File: config.mk
export PLATFORM = asap7
export DESIGN_NAME = prog_truth_table_eval_flat
export DESIGN_NICKNAME = d
export VERILOG_FILES = /design/src/rtl/prog_truth_table_eval_if.sv /design/src/rtl/prog_truth_table_eval.sv /design/src/flat_wrapper.sv
export SDC_FILE = /design/constraint.sdc
export NUM_CORES = 1
export LEC_CHECK = 0
export ABC_AREA = 1
export BUFFER_PORTS_ARGS = -buffer_cell BUFx2_ASAP7_75t_R
export CAP_MARGIN = 20
export CELL_PAD_IN_SITES_DETAIL_PLACEMENT = 1
export CELL_PAD_IN_SITES_GLOBAL_PLACEMENT = 2
export CORE_ASPECT_RATIO = 0.8
export CORE_MARGIN = 0.5
export CORE_UTILIZATION = 43
export CORNER = BC
export DETAILED_ROUTE_END_ITERATION = 16
export GPL_ROUTABILITY_DRIVEN = 0
export PLACE_DENSITY = 0.91
export SYNTH_ARGS = -nofsm -noshare
export SYNTH_HDL_FRONTEND = slang
export SYNTH_SLANG_ARGS = --single-unit
export TNS_END_PERCENT = 5
File: constraint.sdc
# times in ps, capacitances in fF
create_clock -name clk -period 450 [get_ports clk]
set_input_delay 67.5 -clock clk [delete_from_list [all_inputs] [get_ports clk]]
set_output_delay 67.5 -clock clk [all_outputs]
set_load 3 [all_outputs]
File: src/rtl/prog_truth_table_eval_if.sv
// Stream handshake bundle for the programmable truth-table gate:
// an input vector channel and a result channel.
interface prog_truth_table_eval_if #(
  parameter int N_IN = 3
);
  logic            in_valid;
  logic            in_ready;
  logic [N_IN-1:0] in_data;
  logic            out_valid;
  logic            out_ready;
  logic            out_data;
  logic [N_IN-1:0] out_idx;

  modport master (
    output in_valid, in_data, out_ready,
    input  in_ready, out_valid, out_data, out_idx
  );

  modport slave (
    input  in_valid, in_data, out_ready,
    output in_ready, out_valid, out_data, out_idx
  );
endinterface

File: src/rtl/prog_truth_table_eval.sv
// Runtime-loadable N-input truth-table gate with a single registered,
// handshaked output stage and a sweep mode that streams every table entry.
module prog_truth_table_eval #(
  parameter int                      N_IN     = 3,
  parameter logic [(2**N_IN)-1:0]    RESET_TT = 8'h87
) (
  input  logic                       clk,
  input  logic                       rst_n,
  prog_truth_table_eval_if.slave     bus,
  input  logic                       cfg_shift,
  input  logic                       cfg_sin,
  input  logic                       cfg_commit,
  input  logic                       sweep_start,
  output logic                       sweep_busy,
  output logic                       sweep_done,
  output logic [(2**N_IN)-1:0]       tt_active
);
  localparam int TT_W = 2**N_IN;

  typedef enum logic [1:0] {
    IDLE  = 2'd0,
    SWEEP = 2'd1,
    DONE  = 2'd2
  } state_t;

  state_t            state_r;
  logic [TT_W-1:0]   tt_active_r;
  logic [TT_W-1:0]   shadow_r;
  logic [TT_W-1:0]   pend_tt_r;
  logic              pend_r;
  logic [TT_W-1:0]   snap_tt_r;
  logic [N_IN:0]     cnt_r;
  logic              out_valid_r;
  logic              out_data_r;
  logic [N_IN-1:0]   out_idx_r;
  logic              sweep_busy_r;
  logic              sweep_done_r;

  logic              slot_free_s;
  logic              in_ready_s;
  logic              accept_s;
  logic              beat_load_s;
  logic              sweep_last_s;
  logic [TT_W-1:0]   shadow_next_s;
  logic [TT_W-1:0]   pend_tt_next_s;
  logic              pend_next_s;

  // Entry for vector v sits at bit TT_W-1-v, which is the bitwise inverse of v.
  function automatic logic tt_lookup(input logic [TT_W-1:0] tt, input logic [N_IN-1:0] v);
    tt_lookup = tt[~v];
  endfunction

  // Handshake qualifiers, next shadow value and next pending-commit value.
  always_comb begin
    slot_free_s  = !out_valid_r || bus.out_ready;
    in_ready_s   = (state_r == IDLE) && slot_free_s;
    accept_s     = in_ready_s && bus.in_valid && !sweep_start;
    // cnt_r MSB set means every sweep beat has already been loaded.
    beat_load_s  = (state_r == SWEEP) && slot_free_s && !cnt_r[N_IN];
    sweep_last_s = (state_r == SWEEP) && cnt_r[N_IN] && out_valid_r && bus.out_ready;
    if (cfg_shift) begin
      shadow_next_s = {shadow_r[TT_W-2:0], cfg_sin};
    end else begin
      shadow_next_s = shadow_r;
    end
    if (cfg_commit) begin
      pend_tt_next_s = shadow_next_s;
      pend_next_s    = 1'b1;
    end else begin
      pend_tt_next_s = pend_tt_r;
      pend_next_s    = pend_r;
    end
  end

  // Table registers, output stage and sweep FSM.
  always_ff @(posedge clk or negedge rst_n) begin
    if (!rst_n) begin
      state_r      <= IDLE;
      tt_active_r  <= RESET_TT;
      shadow_r     <= RESET_TT;
      pend_tt_r    <= RESET_TT;
      pend_r       <= 1'b0;
      snap_tt_r    <= RESET_TT;
      cnt_r        <= '0;
      out_valid_r  <= 1'b0;
      out_data_r   <= 1'b0;
      out_idx_r    <= '0;
      sweep_busy_r <= 1'b0;
      sweep_done_r <= 1'b0;
    end else begin
      shadow_r <= shadow_next_s;

      if (accept_s) begin
        out_valid_r <= 1'b1;
        out_data_r  <= tt_lookup(tt_active_r, bus.in_data);
        out_idx_r   <= bus.in_data;
      end else if (beat_load_s) begin
        out_valid_r <= 1'b1;
        out_data_r  <= tt_lookup(snap_tt_r, cnt_r[N_IN-1:0]);
        out_idx_r   <= cnt_r[N_IN-1:0];
      end else if (bus.out_ready) begin
        out_valid_r <= 1'b0;
      end

      case (state_r)
        IDLE: begin
          sweep_done_r <= 1'b0;
          if (cfg_commit) begin
            tt_active_r <= shadow_next_s;
          end
          if (sweep_start) begin
            state_r      <= SWEEP;
            sweep_busy_r <= 1'b1;
            snap_tt_r    <= tt_active_r;
            cnt_r        <= '0;
          end
        end
        SWEEP: begin
          pend_r    <= pend_next_s;
          pend_tt_r <= pend_tt_next_s;
          if (beat_load_s) begin
            cnt_r <= cnt_r + {{N_IN{1'b0}}, 1'b1};
          end
          if (sweep_last_s) begin
            state_r      <= DONE;
            sweep_busy_r <= 1'b0;
            sweep_done_r <= 1'b1;
          end
        end
        DONE: begin
          // A commit arriving in this very cycle still lands before returning to IDLE.
          if (pend_next_s) begin
            tt_active_r <= pend_tt_next_s;
          end
          pend_r       <= 1'b0;
          sweep_done_r <= 1'b0;
          state_r      <= IDLE;
        end
        default: begin
          state_r      <= IDLE;
          sweep_busy_r <= 1'b0;
          sweep_done_r <= 1'b0;
          pend_r       <= 1'b0;
        end
      endcase
    end
  end

  assign bus.in_ready  = in_ready_s;
  assign bus.out_valid = out_valid_r;
  assign bus.out_data  = out_data_r;
  assign bus.out_idx   = out_idx_r;
  assign sweep_busy    = sweep_busy_r;
  assign sweep_done    = sweep_done_r;
  assign tt_active     = tt_active_r;
endmodule

File: src/flat_wrapper.sv
// flat-port wrapper written by rule: the top's interface ports become plain ports
module prog_truth_table_eval_flat 
#(
  parameter int                      N_IN     = 3,
  parameter logic [(2**N_IN)-1:0]    RESET_TT = 8'h87
)
  (clk, rst_n, cfg_shift, cfg_sin, cfg_commit, sweep_start, sweep_busy, sweep_done, tt_active, bus_in_valid, bus_in_data, bus_out_ready, bus_in_ready, bus_out_valid, bus_out_data, bus_out_idx);
  prog_truth_table_eval_if #(.N_IN(N_IN)) bus_i ();
  input  logic clk;
  input  logic rst_n;
  input  logic cfg_shift;
  input  logic cfg_sin;
  input  logic cfg_commit;
  input  logic sweep_start;
  output logic sweep_busy;
  output logic sweep_done;
  output logic [(2**N_IN)-1:0] tt_active;
  input wire logic [$bits(bus_i.in_valid)-1:0] bus_in_valid;
  input wire logic [$bits(bus_i.in_data)-1:0] bus_in_data;
  input wire logic [$bits(bus_i.out_ready)-1:0] bus_out_ready;
  output wire logic [$bits(bus_i.in_ready)-1:0] bus_in_ready;
  output wire logic [$bits(bus_i.out_valid)-1:0] bus_out_valid;
  output wire logic [$bits(bus_i.out_data)-1:0] bus_out_data;
  output wire logic [$bits(bus_i.out_idx)-1:0] bus_out_idx;
  assign bus_i.in_valid = bus_in_valid;
  assign bus_i.in_data = bus_in_data;
  assign bus_i.out_ready = bus_out_ready;
  assign bus_in_ready = bus_i.in_ready;
  assign bus_out_valid = bus_i.out_valid;
  assign bus_out_data = bus_i.out_data;
  assign bus_out_idx = bus_i.out_idx;
  prog_truth_table_eval #(.N_IN(N_IN), .RESET_TT(RESET_TT)) u_core (.clk(clk), .rst_n(rst_n), .bus(bus_i), .cfg_shift(cfg_shift), .cfg_sin(cfg_sin), .cfg_commit(cfg_commit), .sweep_start(sweep_start), .sweep_busy(sweep_busy), .sweep_done(sweep_done), .tt_active(tt_active));
endmodule
==> results.sh, run 1 <==
export IMPL_worstReg2RegStart="u_core.state_r[1]"
export IMPL_final_cell_mix="NOR2x1, DFFASRHQNx1, TIEHIx1"
export IMPL_rsz0062_at_grt="no"
export IMPL_grt_pass1_vias=2216
export IMPL_drive_gt1_share_pct=21.04
export IMPL_critPathRequiredTime_ps=383
export IMPL_ir_drop_mv=3.903
export IMPL_top_layer="M5"
export IMPL_wirelength_um=616
export IMPL_design_power_total_uw=724.2
export IMPL_m3_length_um=284
export IMPL_reg2regPathDepth=6
export IMPL_tightest_slew_ps=174.8
export IMPL_synthSimpleGateAreaFrac_pct=23.13
export IMPL_finalSetupTns_ps=0
export IMPL_cts_tree="done"
export IMPL_finClkSkew_ps=4.064
export IMPL_min_from="bus_out_ready"
export IMPL_critPathLaunchType="register"
export IMPL_worst_path_max_fanout=5
export IMPL_ys_seq_elements=46
export IMPL_drv_slew=0
export IMPL_drc=0
export IMPL_clock_root_buffer="BUFx2"
export IMPL_holdPathEnd="u_core.bus.out_valid"
export IMPL_cts_buffers=5
export IMPL_synth_fa_ha_area_share_pct=0
export IMPL_max_clock_freq_mhz=4082
export IMPL_p_per_area_nw_per_um2=17530
export IMPL_worstPathArrival_ps=177
export IMPL_maxSlewHeadroom_pct=45.37
export IMPL_cts_resized=0
export IMPL_finalSetupViolCount=0
export IMPL_switching_power_uw=311.4
export IMPL_diodes=0
export IMPL_critPathCaptureType="output port"
export IMPL_placementRows=30
export IMPL_r2r_setup_slack_ps=220
export IMPL_initial_utilization_pct=43.84
export IMPL_hpwl_um=477.6
export IMPL_synth_compound_area_share_pct=19.63
export IMPL_grt_max_degree=47
export IMPL_switching_share_pct=42.99
export IMPL_htreeDepth=2
export IMPL_yosysSeqAreaShare_pct=48.11
export IMPL_grt_pass1_wl_mm=1.027
export IMPL_multi_input_area_um2=15.50
export IMPL_die_x_um=11.26
export IMPL_synth_comb_area_leader="simple AND/OR/NAND/NOR gates"
export IMPL_syn_area_um2=36.25
export IMPL_placedCellCount=380
export IMPL_cts_hold_buf=0
export IMPL_clk_latency_ps=43
export IMPL_final_cells=388
export IMPL_seq_power_share_pct=41.6
export IMPL_finalCriticalPeriod_ps=245.0
export IMPL_dieArea_um2=103.8
export IMPL_wire_per_inst_um=1.588
export IMPL_final_common_cell="NOR2x1"
export IMPL_die_h_um=9.211
export IMPL_grt_overflow=0
export IMPL_path_class="reg2out"
export IMPL_final_seq_area_um2=17.44
export IMPL_synthCells=260
export IMPL_first_pass_iters=2
export IMPL_antenna_left=0
export IMPL_cts_sinks=46
export IMPL_intPower_uw=412.9
export IMPL_grt_use_total_pct=7.822
export IMPL_m4RoutedLength_um=32
export IMPL_synth_xor_area_share_pct=0
export IMPL_hold_depth=2
export IMPL_yosysWarnings=1
export IMPL_drt_iter0_drc=22
export IMPL_clk_path_buf_depth=2
export IMPL_area_growth_syn_to_layout_pct=13.96
export IMPL_finalCritPeriodShare_pct=54.43
export IMPL_total_leakage_power_uw=0.01809
export IMPL_power_frac_comb_pct=48.1
export IMPL_cap_violations=0
export IMPL_reg2reg_to="u_core.cnt_r[0]"
export IMPL_path_clk_slew_ps=33
export IMPL_fin_util_pct=49.96
export IMPL_yosysUniqueCellTypes=31
export IMPL_nFillCells=580
export IMPL_min_path_type="in2reg"
export IMPL_outcome="finished clean"
export IMPL_pin_count=27
export IMPL_portBuffers=26
export IMPL_clock_power_share_pct=10.3
export IMPL_via_count=2319
export IMPL_wl_m2_um=283
export IMPL_cts_setup_buffers=0
export IMPL_nets=338
export IMPL_final_hold_viol_count=0
export IMPL_via_per_inst=5.977
export IMPL_core_area_um2=82.67
export IMPL_syn_avg_cell_area_um2=0.1394
## kinds of logic after synthesis
family / Yosys count
flip-flops: 46
other: 1
AND/OR/NAND/NOR: 88
AO/OA/AOI/OAI: 70
buffers and inverters: 55
## metal layers
| layer | up-vias | global-route usage [%] |
|---|---|---|
| M7 | - | 0 |
| M6 | 0 | 0 |
| M5 | 0 | 2.206 |
| M4 | 21 | 2.098 |
| M3 | 90 | 14.39 |
| M2 | 1312 | 19.85 |
| M1 | 896 | - |
## how the worst max path moves through the flow
stage	from	end	slack, ps	cells past startpoint
6_report	u_core.state_r[1]	bus_in_ready	205	3
5_1_grt	u_core.state_r[1]	bus_in_ready	198	3
4_1_cts	u_core.state_r[1]	bus_in_ready	204	3
3_5_place_dp	sweep_start	u_core.cnt_r[2]	222	7
3_3_place_gp	sweep_start	u_core.cnt_r[2]	229	7
2_1_floorplan	u_core.state_r[1]	bus_in_ready	275	2
## cell type report
class	instances	share of cell area, %
Sequential cell	46	42.22
Multi-Input combinational cell	158	37.52
Inverter	44	5.083
Tie cell	46	4.871
Timing Repair Buffer	26	4.589
Tap cell	60	4.236
Clock buffer	5	0.8825
Clock inverter	3	0.6001
## power groups by stage
stage / Combinational, µW / Sequential (µW) / Clock [µW]
3_3_place_gp: 345 / 306 / 0
6_report: 348 / 301 / 74.8
2_1_floorplan: 308 / 293 / 0
4_1_cts: 351 / 302 / 75.3
3_5_place_dp: 349 / 307 / 0
5_1_grt: 366 / 306 / 80.7
## Yosys cell counts (all sizes together)
cell       count  share of area, %
OA21          15               4.2
AOI21          4               1.3
AO22           1              0.36
NOR2          50                13
AOI221         1              0.56
OA22           2              0.80
OAI21         10               3.2
AO21          36               8.8
NOR3           2               1.2
OR4            1              0.28
TIEHI          1              0.12
BUF           11               3.2
AND3           3              0.76
AND2           5               1.4
OAI22          1              0.40
NAND2         25               6.0
INV           44               5.8
NAND3          2              0.88
DFFASRHQN     46                48
## sequential cells by signal (all words and copies together), names as in the netlist
register,cells
u_core.bus.out_data,1
u_core.sweep_done,1
u_core.snap_tt_r,8
u_core.bus.out_idx,3
u_core.pend_tt_r,8
u_core.pend_r,1
u_core.sweep_busy,1
u_core.tt_active,8
u_core.shadow_r,8
u_core.state_r,2
u_core.bus.out_valid,1
u_core.cnt_r,4
## critical path: stages (launching register included)
cell and delay [ps]:
DFFASRHQNx1 68, NAND2x1 29, NOR2x1 18, BUFx2 21
## metrics by stage
step                hold WS (ps)  instance area [µm²]  setup WS (ps)
floorplan                  38.17                38.21          274.8
finish                     31.22                41.31          205.0
global route               27.37                41.31          198.0
CTS                        30.27                41.31          204.3
global placement           40.22                40.69          229.0
detailed placement         39.96                40.69          222.4
(Power assumes the default switching activity.)
==> run 2, diff against run 1 <==
--- a/config.mk
+++ b/config.mk
@@ -12,11 +12,11 @@
 export CELL_PAD_IN_SITES_GLOBAL_PLACEMENT = 2
 export CORE_ASPECT_RATIO = 0.8
 export CORE_MARGIN = 0.5
-export CORE_UTILIZATION = 43
+export CORE_UTILIZATION = 40
 export CORNER = BC
 export DETAILED_ROUTE_END_ITERATION = 16
 export GPL_ROUTABILITY_DRIVEN = 0
-export PLACE_DENSITY = 0.91
+export PLACE_DENSITY = 0.86
 export SYNTH_ARGS = -nofsm -noshare
 export SYNTH_HDL_FRONTEND = slang
 export SYNTH_SLANG_ARGS = --single-unit
==> constraint.sdc (replaced) <==
# times in ps, capacitances in fF
create_clock -name clk -period 240 [get_ports clk]
set_input_delay 36 -clock clk [delete_from_list [all_inputs] [get_ports clk]]
set_output_delay 36 -clock clk [all_outputs]
set_load 3 [all_outputs]
==> results.sh, run 2 (same netlist as run 1, synthesis figures left out) <==
export IMPL_outcome="finished clean"
export IMPL_switching_share_pct=41.16
export IMPL_max_clock_freq_mhz=4772
export IMPL_clk_path_buf_depth=2
export IMPL_seq_power_share_pct=40.5
export IMPL_finClkSkew_ps=4.093
export IMPL_cap_violations=0
export IMPL_clk_latency_ps=41
export IMPL_critPathCaptureType="output port"
export IMPL_finalSetupTns_ps=0
export IMPL_grt_pass1_wl_mm=1.060
export IMPL_path_clk_slew_ps=29
export IMPL_reg2regPathDepth=8
export IMPL_path_buf_inv=1
export IMPL_ir_drop_mv=9.188
export IMPL_final_cell_mix="NOR2x1, DFFASRHQNx1, TIEHIx1"
export IMPL_design_power_total_uw=1392
export IMPL_first_pass_iters=2
export IMPL_drive_gt1_share_pct=21.99
export IMPL_switching_power_uw=573.1
export IMPL_initial_utilization_pct=40.92
export IMPL_via_per_inst=5.888
export IMPL_die_h_um=9.514
export IMPL_fin_util_pct=47.40
export IMPL_critPathRequiredTime_ps=204
export IMPL_pin_count=27
export IMPL_worstReg2RegStart="u_core.state_r[1]"
export IMPL_wirelength_um=629
export IMPL_cp_num_cells=3
export IMPL_placedCellCount=385
export IMPL_area_growth_syn_to_layout_pct=15.85
export IMPL_final_common_cell="NOR2x1"
export IMPL_core_area_um2=88.59
export IMPL_final_cells=394
export IMPL_grt_use_total_pct=7.544
export IMPL_dieArea_um2=110.8
export IMPL_diodes=0
export IMPL_placementRows=31
export IMPL_cts_buffers=5
export IMPL_final_hold_viol_count=0
export IMPL_cp_endpoint="bus_in_ready"
export IMPL_cts_tree="done"
export IMPL_cts_sinks=46
export IMPL_p_per_area_nw_per_um2=33160
export IMPL_drt_iter0_drc=46
export IMPL_dpl_worst_slack_ps=53.25
export IMPL_wire_per_inst_um=1.596
export IMPL_finalSetupViolCount=0
export IMPL_grt_overflow=0
export IMPL_intPower_uw=819.1
export IMPL_startpoint="u_core.state_r[1]"
export IMPL_clock_root_buffer="BUFx2"
export IMPL_r2r_setup_slack_ps=48
export IMPL_via_count=2320
export IMPL_rsz0062_at_grt="no"
export IMPL_reg2reg_to="u_core.cnt_r[0]"
export IMPL_power_frac_comb_pct=47.1
export IMPL_min_path_type="in2reg"
export IMPL_path_delay_family="flip-flops"
export IMPL_slowest_delay_ps=67
export IMPL_critPathSlowestCell="DFFASRHQNx1"
export IMPL_finalCriticalPeriod_ps=209.6
export IMPL_nFillCells=593
export IMPL_total_leakage_power_uw=0.01865
export IMPL_antenna_left=0
export IMPL_path_class="reg2out"
export IMPL_setup_slack_ps=30.42
export IMPL_hpwl_um=490.2
export IMPL_maxSlewHeadroom_pct=72.84
export IMPL_critPathLaunchType="register"
export IMPL_nets=342
export IMPL_worstPathArrival_ps=174
export IMPL_htreeDepth=2
export IMPL_drv_slew=0
export IMPL_die_x_um=11.64
export IMPL_drc=0
export IMPL_finalCritPeriodShare_pct=87.32
export IMPL_grt_max_degree=22
export IMPL_clock_power_share_pct=12.4
export IMPL_portBuffers=26
export IMPL_grt_pass1_vias=2237
export IMPL_crit_chain="NAND2x1 > NOR2x1 > BUFx2"
export IMPL_worst_path_max_fanout=5
export IMPL_tightest_slew_ps=86.91
## run 2: cell types whose count changed in the layout (fill, tap and decap cells not counted), sizes merged
cell / change
BUF: +7
INV: -3
## run 2: area by class of cell
cell class,count,area (µm²),share of cell area (%)
sequential,46,17.44,41.53
timing repair buffer,30,2.289,5.451
tie,46,2.012,4.792
multi-input combinational,158,15.50,36.91
clock buffer,8,0.8456,2.014
inverter,44,2.100,5.000
tap,62,1.808,4.306
## run 2: worst reg2reg max path, delay by kind of cell, from the launching register on
kind / cells / stage delay, ps
flops: 1 / 67
simple gates: 4 / 58
buf+inv: 3 / 38
compound gates: 1 / 17
## run 2: power groups by stage
stage          Sequential (µW)  Clock (µW)  Combinational (µW)
2_1_floorplan              550           0                 578
3_3_place_gp               574           0                 651
3_5_place_dp               574           0                 658
4_1_cts                    566         175                 660
5_1_grt                    574         183                 692
6_report                   564         173                 655
## run 2: worst min-delay path by stage
stage,slack [ps],start,end,cells past startpoint
4_1_cts,0.6,rst_n,u_core.bus.out_data,1
5_1_grt,0.8,bus_out_ready,u_core.bus.out_valid,2
3_5_place_dp,40,u_core.pend_r,u_core.pend_r,1
2_1_floorplan,10,rst_n,u_core.pend_tt_r[0],0
6_report,3,bus_out_ready,u_core.bus.out_valid,2
3_3_place_gp,40,u_core.pend_r,u_core.pend_r,1
## run 2: repair_timing
| item | 4_1_cts | 5_1_grt |
|---|---|---|
| setup endpoints to repair | 0 | 0 |
| hold buffers | 0 | 1 |
| setup buffers | 0 | 0 |
| gates resized for setup | 0 | 0 |
| hold endpoints to repair | 0 | 5 |
## run 2: per-stage QoR
step                      hold WS, ps  instance area [µm²]
after CTS                      0.5900                41.92
final                           2.883                41.99
after floorplan                 10.21                38.21
after global placement          40.07                41.07
after global routing           0.8369                41.99
after detailed placement        40.16                41.07
## run 2: layer usage
metal | part of all wire, % | up-vias | wire length (µm) | global-route usage, %
M3 | 46 | 77 | 292 | 14.04
M6 | 0 | 0 | 0 | 0
M2 | 45 | 1318 | 286 | 19.46
M4 | 5.7 | 22 | 36 | 1.954
M5 | 2.2 | 0 | 14 | 1.587
M1 | - | 903 | - | -
M7 | 0 | - | 0 | 0
==> run 3, diff against run 2 <==
--- a/config.mk
+++ b/config.mk
@@ -5,16 +5,16 @@
 export SDC_FILE = /design/constraint.sdc
 export NUM_CORES = 1
 export LEC_CHECK = 0
-export ABC_AREA = 1
-export BUFFER_PORTS_ARGS = -buffer_cell BUFx2_ASAP7_75t_R
+export ABC_AREA = 0
 export CAP_MARGIN = 20
 export CELL_PAD_IN_SITES_DETAIL_PLACEMENT = 1
 export CELL_PAD_IN_SITES_GLOBAL_PLACEMENT = 2
 export CORE_ASPECT_RATIO = 0.8
 export CORE_MARGIN = 0.5
-export CORE_UTILIZATION = 40
+export CORE_UTILIZATION = 43
 export CORNER = BC
 export DETAILED_ROUTE_END_ITERATION = 16
+export DONT_BUFFER_PORTS = 1
 export GPL_ROUTABILITY_DRIVEN = 0
 export PLACE_DENSITY = 0.86
 export SYNTH_ARGS = -nofsm -noshare
==> results.sh, run 3 <==
export IMPL_outcome="finished clean"
export IMPL_holdWs_ps=1.718
export IMPL_core_area_um2=77.38
export IMPL_yosysSeqAreaShare_pct=51.05
export IMPL_portBuffers=0
export IMPL_path_delay_family="flip-flops"
export IMPL_crit_chain="INVx2 > OR3x1 > OA211x2 > AOI21x1"
export IMPL_cts_setup_buffers=0
export IMPL_worstPathArrival_ps=232
export IMPL_synth_top_area_cell="DFFASRHQNx1"
export IMPL_clock_root_buffer="BUFx2"
export IMPL_worstReg2RegStart="u_core.state_r[0]"
export IMPL_die_x_um=10.97
export IMPL_wire_per_inst_um=1.786
export IMPL_finalCriticalPeriod_ps=205.6
export IMPL_nFillCells=511
export IMPL_cts_buffers=5
export IMPL_first_pass_iters=2
export IMPL_hold_depth=2
export IMPL_slowest_delay_ps=62
export IMPL_clk_latency_ps=41
export IMPL_synthTopCellsByArea="DFFASRHQNx1, NAND2x1, OA211x2"
export IMPL_final_seq_area_um2=17.44
export IMPL_pin_count=27
export IMPL_finClkSkew_ps=3.925
export IMPL_reg2regPathDepth=4
export IMPL_via_per_inst=6.440
export IMPL_ys_seq_elements=46
export IMPL_synthArstFlopShare_pct=100.0
export IMPL_final_cell_mix="DFFASRHQNx1, TIEHIx1, INVx1"
export IMPL_htreeDepth=2
export IMPL_synth_top_area_share_pct=51.05
export IMPL_fin_util_pct=49.50
export IMPL_finalCritPeriodShare_pct=85.66
export IMPL_drive_gt1_share_pct=22.97
export IMPL_max_clock_freq_mhz=4864
export IMPL_multi_input_area_um2=14.03
export IMPL_antenna_left=0
export IMPL_critPathLaunchType="register"
export IMPL_tightest_slew_ps=200.6
export IMPL_cts_sinks=46
export IMPL_drv_slew=0
export IMPL_drt_iter0_drc=36
export IMPL_cts_tree="done"
export IMPL_placementRows=29
export IMPL_startpoint="u_core.state_r[0]"
export IMPL_syn_area_um2=34.16
export IMPL_grt_overflow=0
export IMPL_via_count=2196
export IMPL_m4RoutedLength_um=37
export IMPL_worst_path_max_fanout=16
export IMPL_top_layer="M5"
export IMPL_ys_flop_type="DFFASRHQNx1"
export IMPL_rsz0062_at_grt="no"
export IMPL_m3_length_um=286
export IMPL_path_class="reg2reg"
export IMPL_clock_power_share_pct=15.1
export IMPL_final_area_um2=38.30
export IMPL_clk_path_buf_depth=2
export IMPL_ir_drop_mv=8.403
export IMPL_cap_violations=0
export IMPL_nets=293
export IMPL_path_clk_slew_ps=31
export IMPL_wl_m2_um=271
export IMPL_initial_utilization_pct=44.15
export IMPL_dieArea_um2=98.38
export IMPL_switching_share_pct=37.85
export IMPL_seq_power_share_pct=45.0
export IMPL_yosysWarnings=1
export IMPL_switching_power_uw=454.3
export IMPL_total_leakage_power_uw=0.01784
export IMPL_min_path_type="in2reg"
export IMPL_grt_max_degree=47
export IMPL_hpwl_um=443.3
export IMPL_critPathSlowestCell="DFFASRHQNx1"
export IMPL_synth_commonest_cells="DFFASRHQNx1, INVx1, NAND2x1, OA211x2"
export IMPL_synthCells=233
export IMPL_diodes=0
export IMPL_finalSetupTns_ps=0
export IMPL_final_hold_viol_count=0
export IMPL_path_buf_inv=1
export IMPL_cp_num_cells=4
export IMPL_min_from="bus_out_ready"
export IMPL_critPathRequiredTime_ps=267
export IMPL_syn_avg_cell_area_um2=0.1466
export IMPL_yosysUniqueCellTypes=26
export IMPL_maxSlewHeadroom_pct=37.30
export IMPL_p_per_area_nw_per_um2=31330
export IMPL_intPower_uw=745.8
export IMPL_drc=0
export IMPL_area_growth_syn_to_layout_pct=12.12
export IMPL_critPathCaptureType="register"
export IMPL_die_h_um=8.972
export IMPL_design_power_total_uw=1200
export IMPL_finalSetupViolCount=0
export IMPL_grt_pass1_vias=2009
export IMPL_grt_use_total_pct=7.983
export IMPL_dpl_cell_area_um2=36.81
export IMPL_power_frac_comb_pct=39.9
export IMPL_wirelength_um=609
export IMPL_yosysMostFrequentCell="DFFASRHQNx1"
export IMPL_grt_pass1_wl_um=991
[run 3: cell count changes after synthesis, sizes merged, moves of 3 or more]
cell   change
NOR2      -36
OR3        +8
INV       -11
AND2       +4
OA211     +19
OAI21      -8
NAND2      +3
OA21       -3
AO21      -19
AOI21     +13
[run 3: power by group through the flow]
stage          Combinational (µW)  Clock, µW  Sequential [µW]
2_1_floorplan                 474          0              520
3_3_place_gp                  464          0              549
3_5_place_dp                  470          0              549
4_1_cts                       481        185              541
5_1_grt                       503        191              548
6_report                      479        181              540
[run 3: layout make-up]
type | instances | share of cell area, %
clock buffers | 7 | 2.170
multi-input cells | 140 | 36.62
clock inverters | 1 | 0.1903
well taps | 58 | 4.416
tie cells | 46 | 5.253
flip-flops and latches | 46 | 45.53
inverters | 33 | 3.845
repair buffers | 10 | 1.979
[run 3: cells by family (layout without fill, tap and decap cells)]
logic type      count (synthesis)  after routing  synth area share, %
other cells                     1             46               0.1280
compound gates                 72             72                22.92
flops                          46             46                51.05
buf+inv                        46             51                7.768
simple gates                   68             68                18.14
[run 3: final timing paths]
kind	end	slack (ps)
setup / recovery	u_core.tt_active[6]	34
hold / removal	u_core.bus.out_valid	2
setup reg to reg	u_core.tt_active[6]	34
hold reg to reg	u_core.sweep_done	40
max in group asynchronous	u_core.shadow_r[1]	136
min in group asynchronous	u_core.snap_tt_r[4]	12
[run 3: metal layers]
metal | global-route usage, % | vias to the layer above
M1 | - | 822
M2 | 20.81 | 1258
M3 | 14.43 | 97
M4 | 2.237 | 19
M5 | 1.684 | 0
M6 | 0 | 0
M7 | 0 | -
[run 3: timing repair]
action                    CTS  global route
hold endpoints to repair   51             5
hold buffers                6             2
gates resized for setup     0             0
[run 3: metrics by stage]
step	setup slack [ps]	std cells
detailed placement	40.11	325
floorplan	56.14	278
CTS	34.68	339
global placement	42.49	325
global route	25.62	341
finish	34.41	341
